`config.mk`:
```
export PLATFORM = ihp-sg13g2
export DESIGN_NAME = alu_pipe
export DESIGN_NICKNAME = d
export VERILOG_FILES = /design/src/rtl/alu_pkg.sv /design/src/rtl/alu_core.sv /design/src/rtl/alu_pipe.sv
export SDC_FILE = /design/constraint.sdc
export NUM_CORES = 1
export LEC_CHECK = 0
export BUFFER_PORTS_ARGS = -buffer_cell sg13g2_buf_2
export CAP_MARGIN = 10
export CORE_ASPECT_RATIO = 0.9
export CORE_MARGIN = 35
export CORE_UTILIZATION = 62
export CTS_CLUSTER_DIAMETER = 30
export DETAILED_ROUTE_END_ITERATION = 8
export HOLD_SLACK_MARGIN = 0.1
export PLACE_DENSITY = 0.83
export SETUP_SLACK_MARGIN = 0.5
export SKIP_CTS_REPAIR_TIMING = 1
export SLEW_MARGIN = 20
export SYNTH_ARGS = -nofsm -noshare
export SYNTH_HDL_FRONTEND = slang
export SYNTH_SLANG_ARGS = --single-unit
```
`constraint.sdc`:
```
create_clock -name clk -period 3.7 [get_ports clk]
set_clock_uncertainty 0.15 [all_clocks]
set_input_delay 0.37 -clock clk [delete_from_list [all_inputs] [get_ports clk]]
set_output_delay 0.37 -clock clk [all_outputs]
set_load 0.01 [all_outputs]
```
`src/rtl/alu_pkg.sv`:
```
// ============================================================================
// alu_pkg : opcode encoding and status-flag bit positions for alu_pipe
// Rev 1.0 - initial release
// ============================================================================
`default_nettype none

package alu_pkg;

    typedef enum logic [3:0] {
        OP_ADD   = 4'd0,
        OP_SUB   = 4'd1,
        OP_AND   = 4'd2,
        OP_OR    = 4'd3,
        OP_XOR   = 4'd4,
        OP_SLL   = 4'd5,
        OP_SRL   = 4'd6,
        OP_SRA   = 4'd7,
        OP_SLT   = 4'd8,
        OP_SLTU  = 4'd9,
        OP_PASSA = 4'd10,
        OP_PASSB = 4'd11,
        OP_ACC   = 4'd12
    } op_e;

    // Flag vector layout: {err, v, c, n, z}
    localparam int F_Z    = 0;
    localparam int F_N    = 1;
    localparam int F_C    = 2;
    localparam int F_V    = 3;
    localparam int F_ERR  = 4;
    localparam int NFLAGS = 5;

endpackage

`default_nettype wire

```
`src/rtl/alu_core.sv`:
```
// ============================================================================
// alu_core : combinational ALU datapath (op, a, b, acc) -> (res, flags)
// ALU_PIPE_SAT_EN : saturate ADD/SUB/ACC to signed max/min on overflow
// Rev 1.0 - initial release
// ============================================================================
`default_nettype none

module alu_core
    import alu_pkg::*;
#(
    parameter int W = 8
) (
    input  logic [3:0]   op,
    input  logic [W-1:0] a,
    input  logic [W-1:0] b,
    input  logic [W-1:0] acc,
    output logic [W-1:0] res,
    output logic [4:0]   flags
);

    localparam int SHW = $clog2(W);
    localparam logic [SHW:0] W_SH = (SHW+1)'(W);

    logic [W-1:0]   x;
    logic [W-1:0]   y;
    logic [W:0]     sum;
    logic [W-1:0]   arith;
    logic [W-1:0]   sll_r;
    logic [W-1:0]   srl_r;
    logic [W-1:0]   sra_r;
    logic [SHW-1:0] shamt;
    logic           is_acc;
    logic           is_sub;
    logic           is_arith;
    logic           ovf;
    logic           sh_over;
    logic           err;

    // ACC shares the adder: x = accumulator, y = operand A
    assign is_acc   = (op == OP_ACC);
    assign is_sub   = (op == OP_SUB);
    assign is_arith = is_acc || is_sub || (op == OP_ADD);
    assign x        = is_acc ? acc : a;
    assign y        = is_acc ? a : b;

    // Bit W is carry for add and borrow (x<y unsigned) for subtract
    assign sum = is_sub ? ({1'b0, x} - {1'b0, y}) : ({1'b0, x} + {1'b0, y});
    assign ovf = is_sub ? ((x[W-1] != y[W-1]) && (sum[W-1] != x[W-1]))
                        : ((x[W-1] == y[W-1]) && (sum[W-1] != x[W-1]));

`ifdef ALU_PIPE_SAT_EN
    logic [W-1:0] sat_val;
    assign sat_val = x[W-1] ? {1'b1, {(W-1){1'b0}}} : {1'b0, {(W-1){1'b1}}};
    assign arith   = ovf ? sat_val : sum[W-1:0];
`else
    assign arith   = sum[W-1:0];
`endif

    assign shamt   = b[SHW-1:0];
    assign sh_over = ({1'b0, shamt} >= W_SH);
    assign sll_r   = sh_over ? '0 : (a << shamt);
    assign srl_r   = sh_over ? '0 : (a >> shamt);
    assign sra_r   = sh_over ? {W{a[W-1]}} : $unsigned($signed(a) >>> shamt);

    always_comb begin
        res = '0;
        err = 1'b0;
        case (op)
            OP_ADD, OP_SUB, OP_ACC: res = arith;
            OP_AND:   res = a & b;
            OP_OR:    res = a | b;
            OP_XOR:   res = a ^ b;
            OP_SLL:   res = sll_r;
            OP_SRL:   res = srl_r;
            OP_SRA:   res = sra_r;
            OP_SLT:   res = {{(W-1){1'b0}}, ($signed(a) < $signed(b))};
            OP_SLTU:  res = {{(W-1){1'b0}}, (a < b)};
            OP_PASSA: res = a;
            OP_PASSB: res = b;
            default:  err = 1'b1;
        endcase

        flags = '0;
        if (err) begin
            flags[F_ERR] = 1'b1;
        end else begin
            flags[F_Z] = (res == '0);
            flags[F_N] = res[W-1];
            if (is_arith) begin
                flags[F_C] = sum[W];
                flags[F_V] = ovf;
            end
        end
    end

endmodule

`default_nettype wire

```
`src/rtl/alu_pipe.sv`:
```
// ============================================================================
// alu_pipe : two-stage pipelined ALU with valid/ready handshake and accumulator
// ALU_PIPE_SAT_EN : saturating arithmetic (handled inside alu_core)
// Rev 1.0 - initial release
// ============================================================================
`default_nettype none

module alu_pipe
    import alu_pkg::*;
#(
    parameter int W = 8
) (
    input  logic         clk,
    input  logic         rst_n,
    input  logic         in_valid,
    output logic         in_ready,
    input  logic [3:0]   in_op,
    input  logic [W-1:0] in_a,
    input  logic [W-1:0] in_b,
    input  logic         acc_clr,
    output logic         out_valid,
    input  logic         out_ready,
    output logic [W-1:0] out_res,
    output logic [4:0]   out_flags
);

    logic         s1_valid;
    logic [3:0]   s1_op;
    logic [W-1:0] s1_a;
    logic [W-1:0] s1_b;
    logic         s2_valid;
    logic [W-1:0] s2_res;
    logic [4:0]   s2_flags;
    logic [W-1:0] acc;
    logic [W-1:0] core_acc;
    logic [W-1:0] core_res;
    logic [4:0]   core_flags;
    logic         s1_adv;
    logic         s2_adv;
    logic         acc_upd;

    // Ready ripples back combinationally so a full pipe drains and refills each clk
    assign s2_adv   = !s2_valid || out_ready;
    assign s1_adv   = !s1_valid || s2_adv;
    assign in_ready = s1_adv;

    // A clear on the same edge as an ACC beat makes that beat start from zero
    assign core_acc = acc_clr ? '0 : acc;
    assign acc_upd  = s1_valid && s2_adv && (s1_op == OP_ACC);

    alu_core #(
        .W (W)
    ) u_core (
        .op    (s1_op),
        .a     (s1_a),
        .b     (s1_b),
        .acc   (core_acc),
        .res   (core_res),
        .flags (core_flags)
    );

    always_ff @(posedge clk or negedge rst_n) begin
        if (!rst_n) begin
            s1_valid <= 1'b0;
            s1_op    <= '0;
            s1_a     <= '0;
            s1_b     <= '0;
        end else if (s1_adv) begin
            s1_valid <= in_valid;
            if (in_valid) begin
                s1_op <= in_op;
                s1_a  <= in_a;
                s1_b  <= in_b;
            end
        end
    end

    always_ff @(posedge clk or negedge rst_n) begin
        if (!rst_n) begin
            s2_valid <= 1'b0;
            s2_res   <= '0;
            s2_flags <= '0;
        end else if (s2_adv) begin
            s2_valid <= s1_valid;
            if (s1_valid) begin
                s2_res   <= core_res;
                s2_flags <= core_flags;
            end
        end
    end

    always_ff @(posedge clk or negedge rst_n) begin
        if (!rst_n) begin
            acc <= '0;
        end else if (acc_clr) begin
            acc <= '0;
        end else if (acc_upd) begin
            acc <= core_res;
        end
    end

    assign out_valid = s2_valid;
    assign out_res   = s2_res;
    assign out_flags = s2_flags;

endmodule

`default_nettype wire

```
==> results.yml <==
outcome:
  status: "finished clean"
sta:
  setup_viol: 0
  rsz0062_at_grt: "false"
  finalHoldViolations: 0
  relSlewSlack_pct: 85.5
  fmax_ghz: 0.376
  finalWorstSetupSlack_ns: 1.04
  tns_ns: 0
  drv_slew: 0
  drv_fanout: 0
  fin_hold_ws_ns: 0.139
  layout_min_cycle_time_ns: 2.66
  worst_pin_slew_ns: 0.364
  fin_crit_sh_pct: 72.0
critical_path:
  crit_chain: "and2_1, nand2_1, buf_1, buf_1, mux2_1, a221oi_1, o21ai_1, nand3_1, o21ai_1, a21oi_2, xor2_1, a21o_1, o21ai_1"
  worstSetupStartpointType: "register"
  timing.rr.start: "s1_op[2]$_DFFE_PN0P_"
  r2r-end: "out_flags[0]$_DFFE_PN0P_"
  worst_path_max_delay_cell: "dfrbpq_1"
  slowest_delay_ns: 0.26
  crit_required_ns: 3.65
  cp_top_family: "compound AO/OA/AOI/OAI gates"
  rrSetupSlack_ns: 1.04
  path_buf_inv: 2
  path_class: "register to register"
  path_common_cell: "o21ai_1"
  cp-end-kind: "register"
  cp.depth: 13
  path_max_fanout: 8
  r2r_cells: 13
  cp.arrival_ns: 2.61
floorplan:
  core_um2: 11100
  io_pins: 40
  die_h_um: 172
  rows: 26
  start_util_pct: 64.6
  nWellTaps: 0
  die-width_um: 183
  die-area_um2: 31500
global_route:
  grt_pass1_vias: 3967
  grt_usage_pct: 6.82
  grt-ovfl-total: 0
  antenna_found_initial: 0
  grt_pass1_wl_mm: 25.3
  grt_start_max_net_pins: 9
final_layout:
  nNetsFinal: 616
  finalNonFillerCells: 595
  final_common_cell: "nand2_1"
  antenna_cells: 0
  finalInstanceArea_um2: 7500
  layout_common_cells: "nand2_1 (59), o21ai_1 (57), buf_1 (53), nor2_1 (45), dfrbpq_1 (42)"
  drive_gt1_share_pct: 9.75
  utilization_pct: 67.7
  fillCellCount: 579
  synthToLayoutAreaGrowth_pct: 4.68
power:
  total_power_mw: 1.62
  p_comb_share_pct: 40.9
  internal_power_mw: 1.08
  ir_drop_mv: 7.53
  p_leak_nw: 259
  switchingPower_uw: 538
  p_sw_share_pct: 33.2
  powerDensity_nw_per_um2: 216
  clock_power_share_pct: 12.8
  power_frac_seq_pct: 46.4
placed_design:
  hpwl_mm: 13.1
  dp_cells: 580
  portBuffers: 39
  place_congestion: 0.495
  place_area_um2: 7340
  preCtsSetupSlack_ns: 1.14
yosys:
  synth-seq-cells: 42
  syn_area_per_cell_um2: 13.3
  yosysTopAreaCellShare_pct: 28.7
  yosys_warnings: 1
  synth_area_um2: 7170
  synth_cells: 539
  yosysUniqueCellTypes: 38
  synth.largest_area_cell: "dfrbpq_1"
  synth_area_leaders: "dfrbpq_1 (29%), mux2_1 (9.9%), o21ai_1 (7.2%), nand2_1 (6.0%), a21oi_1 (5.2%)"
  syn-num-nets: 564
  yosysSeqAreaShare_pct: 28.7
clocking:
  cts_buffers: 9
  clk_transition_reported_paths_ns: 0.05
  clk_latency_ns: 0.24
  cts_sinks: 42
  clk_root_buffer_cell: "buf_4"
  htreeDepth: 3
  cts_tree: "done"
  cts.path.max_buffers: 2
drt:
  wl_metal2_mm: 7.58
  dr.pass1.iters: 5
  via_count: 4151
  viasPerCell: 6.98
  drtIter0Drc: 405
  drc: 0
  postRouteAntennaNets: 0
  routed-wl-metal3_mm: 7.38
  wl_mm: 16.3
  wl_per_cell_um: 27.3
  metal4_length_mm: 1.26
hold_path:
  holdPathStages: 2
  min-delay-start: "out_res[4]$_DFFE_PN0P_"
  holdCritPathClass: "register to register"
  min_to: "out_res[4]$_DFFE_PN0P_"
run:
  maxCapViolations: 0
-- worst reg2reg max path: cells and delay by family (launching register included) --
family | cells | stage delay, ns
mux | 1 | 0.18
xor+xnor | 1 | 0.14
simple gates | 3 | 0.57
compound gates | 6 | 0.83
flops | 1 | 0.26
buf+inv | 2 | 0.39
-- Yosys cell counts --
cell type,n
buf_4,6
or2_1,6
nand3_1,23
nor3_1,24
buf_8,4
nand3b_1,5
inv_1,14
a21o_1,15
nor2_1,45
buf_16,2
and3_1,1
nor4_2,1
a21oi_2,1
and2_1,8
dfrbpq_1,42
a221oi_1,9
or3_1,2
inv_2,1
buf_1,33
a21oi_1,41
a21o_2,1
buf_2,6
nand2b_1,20
xor2_1,10
xnor2_1,13
nand2_1,59
and4_1,5
or4_1,1
mux2_1,39
nor2b_1,10
nand2b_2,1
nand4_1,9
a22oi_1,15
nor2b_2,1
nor4_1,5
nand2_2,2
nor2_2,2
o21ai_1,57
-- worst max-delay path by stage --
| stage | start | to |
|---|---|---|
| 2_1_floorplan | acc_clr | out_flags[0]$_DFFE_PN0P_ |
| 3_3_place_gp | s1_op[3]$_DFFE_PN0P_ | out_flags[0]$_DFFE_PN0P_ |
| 3_5_place_dp | s1_op[2]$_DFFE_PN0P_ | out_flags[0]$_DFFE_PN0P_ |
| 4_1_cts | s1_op[2]$_DFFE_PN0P_ | out_flags[0]$_DFFE_PN0P_ |
| 5_1_grt | s1_op[0]$_DFFE_PN0P_ | out_flags[0]$_DFFE_PN0P_ |
| 6_report | s1_op[2]$_DFFE_PN0P_ | out_flags[0]$_DFFE_PN0P_ |
-- power groups by stage --
stage          combinational (mW)  clock [mW]  sequential [mW]
2_1_floorplan               0.508           0            0.749
3_3_place_gp                0.633           0            0.755
3_5_place_dp                0.648           0            0.759
4_1_cts                     0.652       0.211            0.751
5_1_grt                     0.720       0.231            0.758
6_report                    0.662       0.207            0.751
-- registers in the layout, summed over array words and instances (netlist names) --
signal / cells
acc: 8
s1_a: 8
s1_b: 8
out_res: 7
out_flags: 5
s1_op: 4
out_valid: 1
s1_valid: 1
-- area by class of cell --
class | count | area, um^2 | area share [%]
multi-input combinational | 431 | 4460 | 59.4
sequential | 42 | 2060 | 27.4
timing repair buffer | 92 | 738 | 9.85
clock buffer | 9 | 131 | 1.74
inverter | 15 | 83.5 | 1.11
clock inverter | 6 | 32.7 | 0.435
-- layer usage --
layer,track usage (%),share of wire (%),vias to the layer above
Metal1,-,-,2016
Metal5,0,0.23,-
Metal2,16.8,47,1877
Metal4,0.0706,7.7,7
Metal3,11.1,45,251
-- cells by family after synthesis --
| kind of cell | synth area share, % |
|---|---|
| xor+xnor | 4.66 |
| compound gates | 19.6 |
| simple gates | 28.1 |
| flops | 28.7 |
| mux | 9.88 |
| buf+inv | 9.07 |
No activity file was read; power rests on OpenSTA's default activity.
